`config.mk`:
```
export PLATFORM = asap7
export DESIGN_NAME = ard_rx_frame_decoder
export DESIGN_NICKNAME = d
export VERILOG_FILES = /design/src/rtl/ard_rx_frame_decoder.sv
export SDC_FILE = /design/constraint.sdc
export NUM_CORES = 1
export LEC_CHECK = 0
export BUFFER_PORTS_ARGS = -buffer_cell BUFx2_ASAP7_75t_R
export CORE_ASPECT_RATIO = 0.75
export CORE_MARGIN = 3
export CORE_UTILIZATION = 40
export CORNER = TC
export DETAILED_ROUTE_END_ITERATION = 6
export PLACE_DENSITY = 0.59
export REMOVE_ABC_BUFFERS = 1
export SETUP_SLACK_MARGIN = 10.0
export SYNTH_ARGS = -nofsm -noshare
export SYNTH_HDL_FRONTEND = slang
export SYNTH_SLANG_ARGS = --single-unit
```
`constraint.sdc`:
```
# times in ps, capacitances in fF
create_clock -name clk -period 760 [get_ports clk]
set_input_delay 152 -clock clk [delete_from_list [all_inputs] [get_ports clk]]
set_output_delay 152 -clock clk [all_outputs]
set_load 2 [all_outputs]
```
`src/rtl/ard_rx_frame_decoder.sv`:
```
// ard_rx_frame_decoder: UART (8N1) receiver plus fixed 8-byte button-frame parser.
// Frame: A5 sync, six payload bytes, XOR checksum. Good frames emit one-cycle
// "new button" masks with frame_valid; bad/timed-out frames pulse frame_error.
// Optional macro ARD_RX_PARITY_EN adds an even-parity bit after the data bits.
module ard_rx_frame_decoder #(
  parameter int CLKFRQ       = 100000000,
  parameter int BAUDRATE     = 9600,
  parameter int TIMEOUT_BITS = 30
) (
  input  logic        clk,
  input  logic        reset,
  input  logic        en,
  input  logic        rx,
  output logic [11:0] newRealFloorButton,
  output logic [9:1]  newInternalButton1,
  output logic [9:1]  newInternalButton2,
  output logic [9:1]  newInternalButton3,
  output logic        frame_valid,
  output logic        frame_error
);

  localparam int CLKS_PER_BIT = CLKFRQ / BAUDRATE;
  localparam int HALF_BIT     = CLKS_PER_BIT / 2;
  localparam int TIMEOUT_CLKS = TIMEOUT_BITS * CLKS_PER_BIT;
  localparam int CW           = $clog2(CLKS_PER_BIT + 1);
  localparam int TW           = $clog2(TIMEOUT_CLKS + 1);
  localparam logic [CW-1:0] BIT_LAST  = CW'(CLKS_PER_BIT - 1);
  localparam logic [CW-1:0] HALF_LAST = CW'(HALF_BIT - 1);
  localparam logic [TW-1:0] TO_LAST   = TW'(TIMEOUT_CLKS - 1);
  localparam logic [7:0]    SYNC      = 8'hA5;

  typedef enum logic [2:0] {
    B_IDLE, B_START, B_DATA, B_STOP
`ifdef ARD_RX_PARITY_EN
    , B_PARITY
`endif
  } bit_state_e;

  typedef enum logic [1:0] {P_HUNT, P_PAYLOAD, P_CHECK} par_state_e;

  logic rx_s1_q, rx_s2_q, rx_prev_q;

  bit_state_e bit_state_q, bit_state_d;
  logic [CW-1:0] cnt_q, cnt_d;
  logic [2:0]    bit_idx_q, bit_idx_d;
  logic [7:0]    shreg_q, shreg_d;
  logic          byte_done, byte_err;

  par_state_e    pstate_q, pstate_d;
  logic [2:0]    idx_q, idx_d;
  logic [7:0]    xor_q, xor_d;
  logic [TW-1:0] to_cnt_q, to_cnt_d;
  logic [11:0]   real_q, real_d;
  logic [9:1]    i1_q, i1_d, i2_q, i2_d, i3_q, i3_d;

  logic [11:0]   out_real_q, out_real_d;
  logic [9:1]    out_i1_q, out_i1_d, out_i2_q, out_i2_d, out_i3_q, out_i3_d;
  logic          fv_q, fv_d, fe_q, fe_d;

  // Two-flop synchronizer plus previous-sample flop for start-edge detection.
  always_ff @(posedge clk) begin
    if (reset) begin
      rx_s1_q   <= 1'b1;
      rx_s2_q   <= 1'b1;
      rx_prev_q <= 1'b1;
    end else begin
      rx_s1_q   <= rx;
      rx_s2_q   <= rx_s1_q;
      rx_prev_q <= rx_s2_q;
    end
  end

  // Bit-level receive FSM: start validation, mid-bit sampling, stop check.
  always_comb begin
    bit_state_d = bit_state_q;
    cnt_d       = cnt_q;
    bit_idx_d   = bit_idx_q;
    shreg_d     = shreg_q;
    byte_done   = 1'b0;
    byte_err    = 1'b0;
    case (bit_state_q)
      B_IDLE: begin
        cnt_d = '0;
        if (rx_prev_q && !rx_s2_q) bit_state_d = B_START;
      end
      B_START: begin
        if (cnt_q == HALF_LAST) begin
          cnt_d       = '0;
          bit_idx_d   = '0;
          bit_state_d = rx_s2_q ? B_IDLE : B_DATA;
        end else cnt_d = cnt_q + 1'b1;
      end
      B_DATA: begin
        if (cnt_q == BIT_LAST) begin
          cnt_d     = '0;
          shreg_d   = {rx_s2_q, shreg_q[7:1]};
          bit_idx_d = bit_idx_q + 3'd1;
`ifdef ARD_RX_PARITY_EN
          if (bit_idx_q == 3'd7) bit_state_d = B_PARITY;
`else
          if (bit_idx_q == 3'd7) bit_state_d = B_STOP;
`endif
        end else cnt_d = cnt_q + 1'b1;
      end
`ifdef ARD_RX_PARITY_EN
      B_PARITY: begin
        if (cnt_q == BIT_LAST) begin
          cnt_d = '0;
          if (rx_s2_q != ^shreg_q) begin
            byte_err    = 1'b1;
            bit_state_d = B_IDLE;
          end else bit_state_d = B_STOP;
        end else cnt_d = cnt_q + 1'b1;
      end
`endif
      B_STOP: begin
        if (cnt_q == BIT_LAST) begin
          cnt_d       = '0;
          bit_state_d = B_IDLE;
          if (rx_s2_q) byte_done = 1'b1;
          else         byte_err  = 1'b1;
        end else cnt_d = cnt_q + 1'b1;
      end
      default: bit_state_d = B_IDLE;
    endcase
    if (!en) begin
      bit_state_d = B_IDLE;
      cnt_d       = '0;
      bit_idx_d   = '0;
      byte_done   = 1'b0;
      byte_err    = 1'b0;
    end
  end

  // Frame parser: sync hunt, payload capture with running XOR, checksum, timeout.
  always_comb begin
    pstate_d   = pstate_q;
    idx_d      = idx_q;
    xor_d      = xor_q;
    real_d     = real_q;
    i1_d       = i1_q;
    i2_d       = i2_q;
    i3_d       = i3_q;
    out_real_d = '0;
    out_i1_d   = '0;
    out_i2_d   = '0;
    out_i3_d   = '0;
    fv_d       = 1'b0;
    fe_d       = 1'b0;
    to_cnt_d   = '0;
    if (pstate_q != P_HUNT)
      to_cnt_d = (to_cnt_q < TO_LAST) ? to_cnt_q + 1'b1 : to_cnt_q;
    if (byte_done) to_cnt_d = TW'(1);
    case (pstate_q)
      P_HUNT: begin
        if (byte_done && shreg_q == SYNC) begin
          pstate_d = P_PAYLOAD;
          idx_d    = 3'd1;
          xor_d    = '0;
        end
      end
      P_PAYLOAD: begin
        if (byte_done) begin
          xor_d = xor_q ^ shreg_q;
          case (idx_q)
            3'd1: real_d[7:0]  = shreg_q;
            3'd2: real_d[11:8] = shreg_q[3:0];
            3'd3: i1_d[8:1]    = shreg_q;
            3'd4: i2_d[8:1]    = shreg_q;
            3'd5: i3_d[8:1]    = shreg_q;
            default: begin
              i1_d[9] = shreg_q[0];
              i2_d[9] = shreg_q[1];
              i3_d[9] = shreg_q[2];
            end
          endcase
          if (idx_q == 3'd6) pstate_d = P_CHECK;
          else               idx_d    = idx_q + 3'd1;
        end
      end
      P_CHECK: begin
        if (byte_done) begin
          pstate_d = P_HUNT;
          if (shreg_q == xor_q) begin
            fv_d       = 1'b1;
            out_real_d = real_q;
            out_i1_d   = i1_q;
            out_i2_d   = i2_q;
            out_i3_d   = i3_q;
          end else fe_d = 1'b1;
        end
      end
      default: pstate_d = P_HUNT;
    endcase
    if (byte_err) begin
      fe_d     = 1'b1;
      pstate_d = P_HUNT;
    end
    // byte_done only fires in STOP, so the idle-gated timeout never collides with it.
    if (pstate_q != P_HUNT && bit_state_q == B_IDLE && to_cnt_q >= TO_LAST) begin
      fe_d     = 1'b1;
      pstate_d = P_HUNT;
    end
    if (!en) begin
      pstate_d   = P_HUNT;
      idx_d      = '0;
      xor_d      = '0;
      to_cnt_d   = '0;
      fv_d       = 1'b0;
      fe_d       = 1'b0;
      out_real_d = '0;
      out_i1_d   = '0;
      out_i2_d   = '0;
      out_i3_d   = '0;
    end
  end

  // State and output registers.
  always_ff @(posedge clk) begin
    if (reset) begin
      bit_state_q <= B_IDLE;
      cnt_q       <= '0;
      bit_idx_q   <= '0;
      shreg_q     <= '0;
      pstate_q    <= P_HUNT;
      idx_q       <= '0;
      xor_q       <= '0;
      to_cnt_q    <= '0;
      real_q      <= '0;
      i1_q        <= '0;
      i2_q        <= '0;
      i3_q        <= '0;
      out_real_q  <= '0;
      out_i1_q    <= '0;
      out_i2_q    <= '0;
      out_i3_q    <= '0;
      fv_q        <= 1'b0;
      fe_q        <= 1'b0;
    end else begin
      bit_state_q <= bit_state_d;
      cnt_q       <= cnt_d;
      bit_idx_q   <= bit_idx_d;
      shreg_q     <= shreg_d;
      pstate_q    <= pstate_d;
      idx_q       <= idx_d;
      xor_q       <= xor_d;
      to_cnt_q    <= to_cnt_d;
      real_q      <= real_d;
      i1_q        <= i1_d;
      i2_q        <= i2_d;
      i3_q        <= i3_d;
      out_real_q  <= out_real_d;
      out_i1_q    <= out_i1_d;
      out_i2_q    <= out_i2_d;
      out_i3_q    <= out_i3_d;
      fv_q        <= fv_d;
      fe_q        <= fe_d;
    end
  end

  assign newRealFloorButton = out_real_q;
  assign newInternalButton1 = out_i1_q;
  assign newInternalButton2 = out_i2_q;
  assign newInternalButton3 = out_i3_q;
  assign frame_valid        = fv_q;
  assign frame_error        = fe_q;

endmodule

```
==> results by group, run 1 <==
Floorplan
  • Core area: 237 sq um
  • Starting Density: 0.408
  • Die W: 24.0 um
  • Row Count: 49
  • IO Pins: 45
  • DIE AREA: 467 sq um
  • Die Height: 19.5 um

STA
  • Pins Over Slew Limit: 0
  • Setup violators final: 0
  • Hold Slack: 47.6 ps
  • Final clock skew: 5.78 ps
  • Fin crit period: 448 ps
  • Max Clk Rate: 2230 MHz
  • Period utilization: 0.589
  • RSZ-0062 raised after global routing: no
  • Slew margin rel.: 0.425
  • Endpoints failing hold: 0
  • Actual slew at the worst max-slew pin: 184 ps
  • TNS Setup: 0 ps

Clock tree
  • Post-CTS sizing: 0
  • CTS tree: built
  • TritonCTS Buffers: 17
  • Root Driver: BUFx4
  • TritonCTS Sinks: 142
  • Max Root-Sink Buffers: 2
  • Hold-fix buffers at CTS: 0
  • Max H-tree Level: 4
  • Post CTS Setup Buffer Count: 0
  • Reg clk slew, reported paths: 18 ps
  • Clock Latency Late Sink: 85 ps

GRT
  • Overflow after GRT: 0
  • First-pass GRT wire length: 2780 um
  • Gr usage total: 0.0446
  • Vias in the first global route: 5629
  • Largest net degree at the start of global routing: 41

Cells and area
  • Share of layout cells above drive strength 1: 0.262
  • Final net count: 755
  • Fillers: 1107
  • N_diodes: 0
  • Layout Cells excl Fill: 862
  • Layout Area Growth over Synthesis: 9.53%

Worst setup path
  • Worst path top cell family by delay: simple AND/OR/NAND/NOR gates
  • Crit path from: pstate_q[1]
  • Max FO, Critical Path: 17
  • R2R cell count: 5
  • CP max stage cell: OR5x1
  • Worst setup SP type: flip-flop
  • FF-to-FF End: idx_q[2]
  • R2r setup slk: 312 ps
  • RR Startpoint: pstate_q[1]
  • Largest stage delay on the critical path: 107 ps
  • CP arrival: 517 ps
  • Type of the worst setup path: flip-flop to flip-flop
  • Worst EP required: 829 ps
  • CP Buf/Inv Count: 1
  • Critical-path cell list: INVx1 > OR3x1 > OR5x1 > OR4x1 > OAI21x1
  • Crit. End Element: flip-flop

Pwr
  • Seq pwr share: 0.462
  • Maximum vdd ir drop: 1890 uV
  • LEAKAGE: 94.3 nW
  • Comb power frac: 0.009
  • Internal: 0.380 mW
  • Psw: 0.101 mW
  • Clock share of power: 0.529
  • P per Cell Area: 4540 nW/um^2
  • Switching Share: 0.211

Detailed routing
  • Via count: 6089
  • DR WL/cell: 2.03 um
  • ANT nets after route: 0
  • DRT iter0 DRCs: 98
  • DR DRC count: 0
  • Detailed-route vias per instance: 7.06
  • Pre-antenna DRT Iters: 4
  • Total wire length: 1750 um

Run status
  • Status: completed

Synth
  • Register area share after synthesis: 0.427
  • Mapped Area: 96.9 sq um
  • Yosys top cell area share: 0.427
  • Area leader, netlist: DFFHQNx1
  • Flops & latches, synth: 142
  • Yosys Warn Count: 1
  • Syn Inst Count: 732
  • Distinct cell type count after synthesis: 34
  • Top cells by area, synth: DFFHQNx1 43%, NOR2x1 7.1%, NOR2x2 5.9%, INVx1 4.2%, NAND2x1 4.0%
  • Ys async rst share: 0
  • Avg Inst Size Synth: 0.132 sq um
  • Most used DFF post-synth: DFFHQNx1

Place
  • Port bufs: 44
  • DP HPWL: 1230 um
  • RD Place Congestion: 0.538
  • Cells after DPL: 830

Worst hold path
  • HP Class: flip-flop to flip-flop
  • Hold Crit Endpoint: rx_s2_q
  • Hold Path Stages: 1
  • Min-delay src: rx_s1_q

Flow run
  • Max-Cap Viols: 0
[flip-flops by register name, summed over array words and instances, names as in the netlist, 9 cells and up]
name	count
cnt_q	14
newInternalButton2	9
real_q	12
newInternalButton1	9
to_cnt_q	19
i2_q	9
newRealFloorButton	12
newInternalButton3	9
i1_q	9
i3_q	9
[worst register-to-register path, delay by kind of cell, from the launching register on]
family	cells	stage delay (ps)
buf+inv	1	96
compound gates	1	10
simple gates	3	220
flops	1	106
[worst max-delay path by stage]
stage | end | depth (start not counted)
floorplan | frame_valid | 5
global route | idx_q[2] | 5
global placement | to_cnt_q[8] | 6
CTS | idx_q[2] | 5
finish | idx_q[2] | 5
detailed placement | to_cnt_q[8] | 6
[power by group through the flow]
stage,logic [mW],clock network [mW],registers [mW]
after floorplan,0.00180,0,0.230
after global placement,0.00436,0,0.230
after detailed placement,0.00437,0,0.230
after CTS,0.00437,0.258,0.222
after global routing,0.00461,0.266,0.222
final,0.00435,0.255,0.222
[synthesized netlist by cell type (2+ instances only)]
cell type,number
AND3x1,38
XOR2x2,2
BUFx2,41
OR5x1,22
AO21x1,40
NOR2x2,39
NAND2x1,44
AOI21x1,5
AO31x2,2
DFFHQNx1,142
OR4x1,26
AND5x1,4
XNOR2x2,10
INVx1,93
OR2x2,20
OA31x2,2
NOR2x1,79
OA21x2,7
NOR3x1,7
BUFx12f,4
AOI211x1,2
OA211x2,27
AND2x2,10
AO32x1,9
AND4x1,7
OAI21x1,16
OR3x1,27
[layout by cell type, fill, tap and decap left out, drive strengths merged, types with 5 or more instances in the layout]
cell type,netlist,routed
OR4,26,26
NOR2,118,118
OAI21,16,16
XNOR2,10,10
AOI21,5,5
BUF,46,70
NAND2,44,44
DFFHQN,142,142
OR3,27,27
OA211,27,27
AO21,40,40
INV,94,98
AND2,10,10
OR5,22,22
NOR3,7,7
OR2,20,20
AO32,9,9
OA21,7,7
AND3,38,38
AND4,7,7
[routing by layer]
metal | part of all wire | vias to the layer above | global-route usage | wire length (um)
M1 | - | 2494 | - | -
M2 | 0.47 | 3261 | 0.113 | 813
M3 | 0.45 | 298 | 0.0819 | 790
M4 | 0.068 | 33 | 0.0145 | 119
M5 | 0.010 | 3 | 0.00733 | 18
M6 | 0.0023 | 0 | 0 | 4
M7 | 0 | - | 0 | 0
[cells by family after synthesis]
kind of cell              synth area share
DFF                                  0.427
buffers and inverters               0.0858
and+or+nand+nor                      0.335
xor gates and xnor gates            0.0199
AOI/OAI and AO/OA                    0.132
[through the flow]
step / setup slack (ps) / area, sq um / total power [mW] / util
final: 312 / 106 / 0.481 / 0.447
after global placement: 291 / 99.0 / 0.234 / 0.417
after CTS: 321 / 106 / 0.484 / 0.447
after global routing: 301 / 106 / 0.492 / 0.447
after floorplan: 139 / 92.7 / 0.231 / -
after detailed placement: 284 / 99.0 / 0.234 / 0.417
[area by class of cell]
cell class | count | area [sq um] | share of cell area
Multi-Input combinational cell | 450 | 47.2 | 0.444
Sequential cell | 142 | 41.4 | 0.390
Clock buffer | 24 | 5.41 | 0.0510
Inverter | 94 | 4.13 | 0.0389
Timing Repair Buffer | 46 | 3.44 | 0.0324
Tap cell | 98 | 2.86 | 0.0269
Clock inverter | 8 | 1.71 | 0.0161
No activity file was read; power rests on OpenSTA's default activity.
==> run 2: changes to the inputs <==
--- a/config.mk
+++ b/config.mk
@@ -11,7 +11,7 @@
 export CORE_UTILIZATION = 40
 export CORNER = TC
 export DETAILED_ROUTE_END_ITERATION = 6
-export PLACE_DENSITY = 0.59
+export PLACE_DENSITY = 0.62
 export REMOVE_ABC_BUFFERS = 1
 export SETUP_SLACK_MARGIN = 10.0
 export SYNTH_ARGS = -nofsm -noshare
==> constraint.sdc (replaced) <==
# times in ps, capacitances in fF
create_clock -name clk -period 370 [get_ports clk]
set_input_delay 74 -clock clk [delete_from_list [all_inputs] [get_ports clk]]
set_output_delay 74 -clock clk [all_outputs]
set_load 2 [all_outputs]
==> run 2 against run 1 <==
  * Clock-buffer cell count fell by 6
  * Sequential share of layout area fell by 0.97 points
  * Hold slack got worse by 36 ps
  * Largest cell class unchanged
  * Largest power group unchanged
  * Die area did not move
  * Global-route usage rose by 0.068 points
  * Via count rose by 1.7%
  * Highest routed layer is now M5
  * Clock skew fell by 0.16 ps
==> results by group, run 2 (synthesis results as in run 1) <==
Detailed routing
  • M4 Wirelength: 118 um (-0.84%)
  • DRT iter0 DRCs: 111 (+13%)
  • Via count: 6195 (+1.7%)
  • DR WL/cell: 1.95 um (-3.9%)
  • M2 Routed Length: 785 um (-3.4%)
  • Pre-antenna DRT Iters: 3 (-1)
  • Total wire length: 1730 um (-0.80%)
  • Detailed-route vias per instance: 6.96 (-1.5%)
  • DR DRC count: 0 (unchanged)
  • M3 wire length: 806 um (+2.0%)
  • ANT nets after route: 0 (unchanged)

STA
  • Period utilization: 0.949 (+0.360)
  • Fin crit period: 351 ps (-96.7 ps)
  • Final clock skew: 5.62 ps (-0.158 ps)
  • Slew margin rel.: 0.451 (+0.0262)
  • Final worst setup slack: 18.9 ps (-293 ps)
  • Setup violators final: 0 (unchanged)
  • Endpoints failing hold: 0 (unchanged)
  • TNS Setup: 0 ps (unchanged)
  • RSZ-0062 raised after global routing: no
  • Pins Over Slew Limit: 0 (unchanged)
  • Max Clk Rate: 2850 MHz (+28%)
  • Hold Slack: 11.5 ps (-36.0 ps)
  • Actual slew at the worst max-slew pin: 176 ps (-8.39 ps)

Place
  • Placed Area: 102 sq um (+2.7%)
  • Placement Setup Slack: 20.0 ps (-264 ps)
  • Port bufs: 44 (unchanged)
  • DP HPWL: 1260 um (+2.7%)
  • RD Place Congestion: 0.535 (-0.59%)

Floorplan
  • Die W: 24.0 um (unchanged)
  • Core area: 237 sq um (unchanged)
  • Starting Density: 0.408 (unchanged)
  • Die Height: 19.5 um (unchanged)
  • Row Count: 49 (unchanged)
  • IO Pins: 45 (unchanged)
  • DIE AREA: 467 sq um (unchanged)

Clock tree
  • Hold-fix buffers at CTS: 0 (unchanged)
  • Post CTS Setup Buffer Count: 0 (unchanged)
  • TritonCTS Sinks: 142 (unchanged)
  • TritonCTS Buffers: 17 (unchanged)
  • CTS tree: built
  • Max H-tree Level: 4 (unchanged)
  • Clock Latency Late Sink: 84 ps (about the same)
  • Reg clk slew, reported paths: 17 ps (about the same)
  • Max Root-Sink Buffers: 2 (unchanged)
  • Root Driver: BUFx4

Worst setup path
  • Max FO, Critical Path: 6 (-11)
  • Crit. End Element: flip-flop
  • Type of the worst setup path: flip-flop to flip-flop
  • CP max stage cell: OR5x1
  • CP arrival: 421 ps (-96 ps)
  • Worst setup SP type: flip-flop
  • Largest stage delay on the critical path: 59 ps (-48 ps)
  • Critical-path cell list: OR4x1 > OR5x1 > OR4x1 > OR5x1 > BUFx6f > BUFx3 > NOR2x2
  • Worst EP required: 440 ps (-389 ps)

Cells and area
  • Final non-filler cell area: 109 sq um (+2.5%)
  • Most frequent cells in the layout: 142 x DFFHQNx1, 93 x INVx1, 79 x NOR2x1
  • Final net count: 783 (+3.7%)
  • Most flops, register: to_cnt_q
  • Fillers: 1096 (-0.99%)
  • Most common cell after layout, fill and taps aside: DFFHQNx1
  • Post-route core utilization: 0.459 (+0.0114)
  • Layout Area Growth over Synthesis: 12.3%
  • Largest regs: to_cnt_q x19, cnt_q x14
  • Max FFs per register: 19 (unchanged)
  • Multi-input logic area: 47.2 sq um (about the same)
  • Share of layout cells above drive strength 1: 0.289 (+0.0274)
  • FF/Latch Area: 41.4 sq um (unchanged)
  • N_diodes: 0 (unchanged)

Pwr
  • LEAKAGE: 99.5 nW (+5.5%)
  • Maximum vdd ir drop: 3340 uV (+76%)
  • P per Cell Area: 8570 nW/um^2 (+89%)

GRT
  • Largest net degree at the start of global routing: 46 (+12%)
  • Overflow after GRT: 0 (unchanged)
  • First-pass GRT wire length: 2830 um (+2.0%)
  • Gr usage total: 0.0453 (+0.000679)
  • Vias in the first global route: 5670 (+0.73%)

Worst hold path
  • HP Class: input pin to flip-flop

Flow run
  • Max-Cap Viols: 0 (unchanged)

Run status
  • Status: completed
[run 2: final timing paths]
path	cells past startpoint	to	startpoint	slack [ps]
max	7	newRealFloorButton[0]	cnt_q[2]	19
min	2	rx_s1_q	rx	12
max reg2reg	7	newRealFloorButton[0]	cnt_q[2]	19
min reg2reg	1	rx_s2_q	rx_s1_q	47
[run 2: report_power, final]
part	leakage (nW)	switching (mW)	total, mW	internal, mW
clock network	7.88	0.223	0.467	0.244
logic	60.6	0.00705	0.00932	0.00220
registers	31.0	0.000378	0.455	0.455
total	99.5	0.231	0.932	0.701
[run 2: critical path: cells and delay by family, from the launching register on]
| kind | cells | cell delay (ps) |
|---|---|---|
| flip-flops | 1 | 55 |
| buffers and inverters | 2 | 56 |
| AND/OR/NAND/NOR | 5 | 222 |
[run 2: final cells by class]
class,instances,share of cell area
multi-input combinational,450,0.434
sequential,142,0.381
timing repair buffer,74,0.0563
inverter,94,0.0379
clock buffer,18,0.0350
clock inverter,14,0.0304
tap,98,0.0263
[run 2: timing repair]
action,4_1_cts,5_1_grt
hold endpoints to repair,0,0
endpoints found under the setup margin,0,1
gates resized for setup,0,1
[run 2: routing by layer]
metal / vias up / part of all wire / global-route usage
M6: 0 / 0 / 0
M4: 36 / 0.068 / 0.0154
M3: 258 / 0.47 / 0.0846
M2: 3351 / 0.45 / 0.112
M1: 2550 / - / -
M5: 0 / 0.012 / 0.00801
M7: - / 0 / 0
[run 2: through the flow]
stage	power [mW]	instances
global route	0.951	890
floorplan	0.475	686
finish	0.932	890
detailed placement	0.481	858
CTS	0.938	890
global placement	0.481	858
==> run 3: changes to the inputs <==
--- a/config.mk
+++ b/config.mk
@@ -11,9 +11,11 @@
 export CORE_UTILIZATION = 40
 export CORNER = TC
 export DETAILED_ROUTE_END_ITERATION = 6
-export PLACE_DENSITY = 0.62
+export PLACE_DENSITY = 0.59
+export RECOVER_POWER = 100
 export REMOVE_ABC_BUFFERS = 1
 export SETUP_SLACK_MARGIN = 10.0
+export SKIP_CTS_REPAIR_TIMING = 1
 export SYNTH_ARGS = -nofsm -noshare
 export SYNTH_HDL_FRONTEND = slang
 export SYNTH_SLANG_ARGS = --single-unit
==> constraint.sdc (replaced) <==
# times in ps, capacitances in fF
create_clock -name clk -period 330 [get_ports clk]
set_input_delay 66 -clock clk [delete_from_list [all_inputs] [get_ports clk]]
set_output_delay 66 -clock clk [all_outputs]
set_load 2 [all_outputs]
==> run 3 against run 2 <==
  * The run now ends with negative setup slack unresolved
  * Hold slack gained 10 ps
  * Sequential share of layout area down 1.3 points
  * Worst setup slack got worse by 35 ps
  * Via count up 3.7%
  * Non-clock buffer count increased by 38
  * Die area stayed put
  * Global-route usage up 0.15 points
  * Clock-buffer cell count rose by 2
  * Sequential power increased by 12%
==> results by group, run 3 (synthesis results as in run 1) <==
Run status
  • Status: finished with violations
  • Failing checks: negative setup slack

Floorplan
  • Die W: 24.0 um (unchanged)
  • Starting Density: 0.408 (unchanged)
  • Row Count: 49 (unchanged)
  • Die Height: 19.5 um (unchanged)
  • Core area: 237 sq um (unchanged)
  • DIE AREA: 467 sq um (unchanged)
  • IO Pins: 45 (unchanged)

Clock tree
  • Root Driver: BUFx4
  • TritonCTS Buffers: 17 (unchanged)
  • Clock Latency Late Sink: 86 ps (about the same)
  • Max H-tree Level: 4 (unchanged)
  • Reg clk slew, reported paths: 17 ps (about the same)
  • CTS tree: built
  • TritonCTS Sinks: 142 (unchanged)
  • Max Root-Sink Buffers: 2 (unchanged)

Worst hold path
  • HP Class: input pin to flip-flop

Cells and area
  • Layout Area Growth over Synthesis: 16.3%
  • Final net count: 821 (+4.9%)
  • Largest regs: to_cnt_q x19, cnt_q x14
  • Layout Cells excl Fill: 928 (+4.3%)
  • Most common cell after layout, fill and taps aside: DFFHQNx1
  • Most flops, register: to_cnt_q
  • Post-route core utilization: 0.475 (+0.0162)
  • Share of layout cells above drive strength 1: 0.324 (+0.0350)
  • Max FFs per register: 19 (unchanged)
  • Most frequent cells in the layout: 142 x DFFHQNx1, 93 x INVx1, 78 x NOR2x1
  • N_diodes: 0 (unchanged)

STA
  • Final worst setup slack: -15.9 ps (-34.8 ps)
  • TNS Setup: -549 ps (-549 ps)
  • RSZ-0062 raised after global routing: yes
  • Actual slew at the worst max-slew pin: 252 ps (+76.0 ps)
  • Endpoints failing hold: 0 (unchanged)
  • Hold Slack: 21.8 ps (+10.3 ps)
  • Period utilization: 1.05 (+0.0992)
  • Final clock skew: 6.39 ps (+0.772 ps)
  • Slew margin rel.: 0.214 (-0.238)
  • Fin crit period: 346 ps (-5.22 ps)
  • Max Clk Rate: 2890 MHz (+1.5%)
  • Pins Over Slew Limit: 0 (unchanged)
  • Setup violators final: 40 (+40)

Pwr
  • Overall Power: 1.05 mW (+13%)
  • LEAKAGE: 110 nW (+11%)
  • Psw: 0.250 mW (+8.3%)
  • Seq pwr share: 0.487 (-0.002)
  • Comb power frac: 0.011 (about the same)
  • Switching Share: 0.238 (-0.00946)
  • Maximum vdd ir drop: 3710 uV (+11%)
  • Internal: 0.800 mW (+14%)
  • P per Cell Area: 9320 nW/um^2 (+8.8%)
  • Clock share of power: 0.503 (+0.002)

GRT
  • Largest net degree at the start of global routing: 46 (unchanged)
  • Vias in the first global route: 5810 (+2.5%)
  • M4 Track Usage GR: 0.0174 (+0.00204)
  • Overflow after GRT: 0 (unchanged)
  • M2 Use GR: 0.119 (+0.00687)
  • Gr usage total: 0.0468 (+0.00149)
  • GRT M3 Usage: 0.0843 (-0.000251)
  • First-pass GRT wire length: 2910 um (+2.5%)
  • GRT Max-Usage Layer: M2

Worst setup path
  • FF-to-FF End: newRealFloorButton[5]
  • Critical Path Sink: newRealFloorButton[5]
  • Worst path top cell family by delay: simple AND/OR/NAND/NOR gates
  • CP arrival: 418 ps (-4 ps)
  • Largest stage delay on the critical path: 56 ps (-3 ps)
  • CP Buf/Inv Count: 2 (unchanged)
  • Crit path from: cnt_q[0]
  • Type of the worst setup path: flip-flop to flip-flop
  • RR Startpoint: cnt_q[0]
  • Max FO, Critical Path: 10 (+4)
  • R2r setup slk: -16 ps (-35 ps)
  • CP max stage cell: OR5x1
  • Critical-path cell list: OR4x1 > OR5x1 > OR4x1 > OR5x1 > BUFx3 > BUFx12f > NOR2x2
  • Worst EP required: 402 ps (-38 ps)
  • Crit. End Element: flip-flop
  • R2R cell count: 7 (unchanged)
  • Worst setup SP type: flip-flop
  • CP Depth: 7 (unchanged)

Place
  • Cells after DPL: 890 (+3.7%)
  • RD Place Congestion: 0.556 (+4.0%)
  • DP HPWL: 1330 um (+5.2%)
  • Port bufs: 44 (unchanged)

Detailed routing
  • DR WL/cell: 1.95 um (+0.39%)
  • DR DRC count: 0 (unchanged)
  • Via count: 6423 (+3.7%)
  • ANT nets after route: 0 (unchanged)
  • Detailed-route vias per instance: 6.92 (-0.57%)
  • DRT iter0 DRCs: 80 (-28%)
  • Total wire length: 1810 um (+4.7%)
  • Pre-antenna DRT Iters: 4 (+1)

Flow run
  • Max-Cap Viols: 0 (unchanged)
[run 3: cell count changes in the layout (fill, tap and decap cells not counted), sizes merged]
| cell | change |
|---|---|
| BUF | +40 |
| CKINVDC | -2 |
[run 3: area by class of cell]
class                   count  area (sq um)
clock buffers              20          4.13
clock inverters            12          2.65
fillers                  1130           125
inverters                  94          4.13
multi-input cells         450          47.2
flip-flops and latches    142          41.4
well taps                  98          2.86
repair buffers            112          10.2
[run 3: metal layers]
layer	routed length, um	vias to the layer above
M1	-	2626
M2	860	3441
M3	809	316
M4	123	40
M5	19	0
M6	0	0
M7	0	-
[run 3: worst min path at each step]
stage             from  depth (start not counted)      end
2_1_floorplan  rx_s1_q                          1  rx_s2_q
3_3_place_gp   rx_s1_q                          1  rx_s2_q
3_5_place_dp   rx_s1_q                          1  rx_s2_q
4_1_cts             rx                          2  rx_s1_q
5_1_grt             rx                          3  rx_s1_q
6_report            rx                          3  rx_s1_q
[run 3: power by group through the flow]
| stage | clock (mW) | combinational (mW) | sequential (mW) |
|---|---|---|---|
| final | 0.528 | 0.0111 | 0.511 |
| after global routing | 0.551 | 0.0117 | 0.510 |
| after CTS | 0.533 | 0.0114 | 0.511 |
| after detailed placement | 0 | 0.0114 | 0.529 |
| after global placement | 0 | 0.0113 | 0.529 |
| after floorplan | 0 | 0.00407 | 0.529 |
[run 3: worst register-to-register path: stages (launching register included)]
cell and delay (ps):
DFFHQNx1 54, OR4x1 51, OR5x1 51, OR4x1 48, OR5x1 57, BUFx3 30, BUFx12f 26, NOR2x2 16
[run 3: stage by stage]
| stage | worst slack (ps) | cell area, sq um |
|---|---|---|
| finish | -15.9 | 113 |
| global route | -21.3 | 113 |
| CTS | -24.0 | 112 |
| detailed placement | -22.7 | 105 |
| global placement | -20.6 | 105 |
| floorplan | -281 | 92.7 |
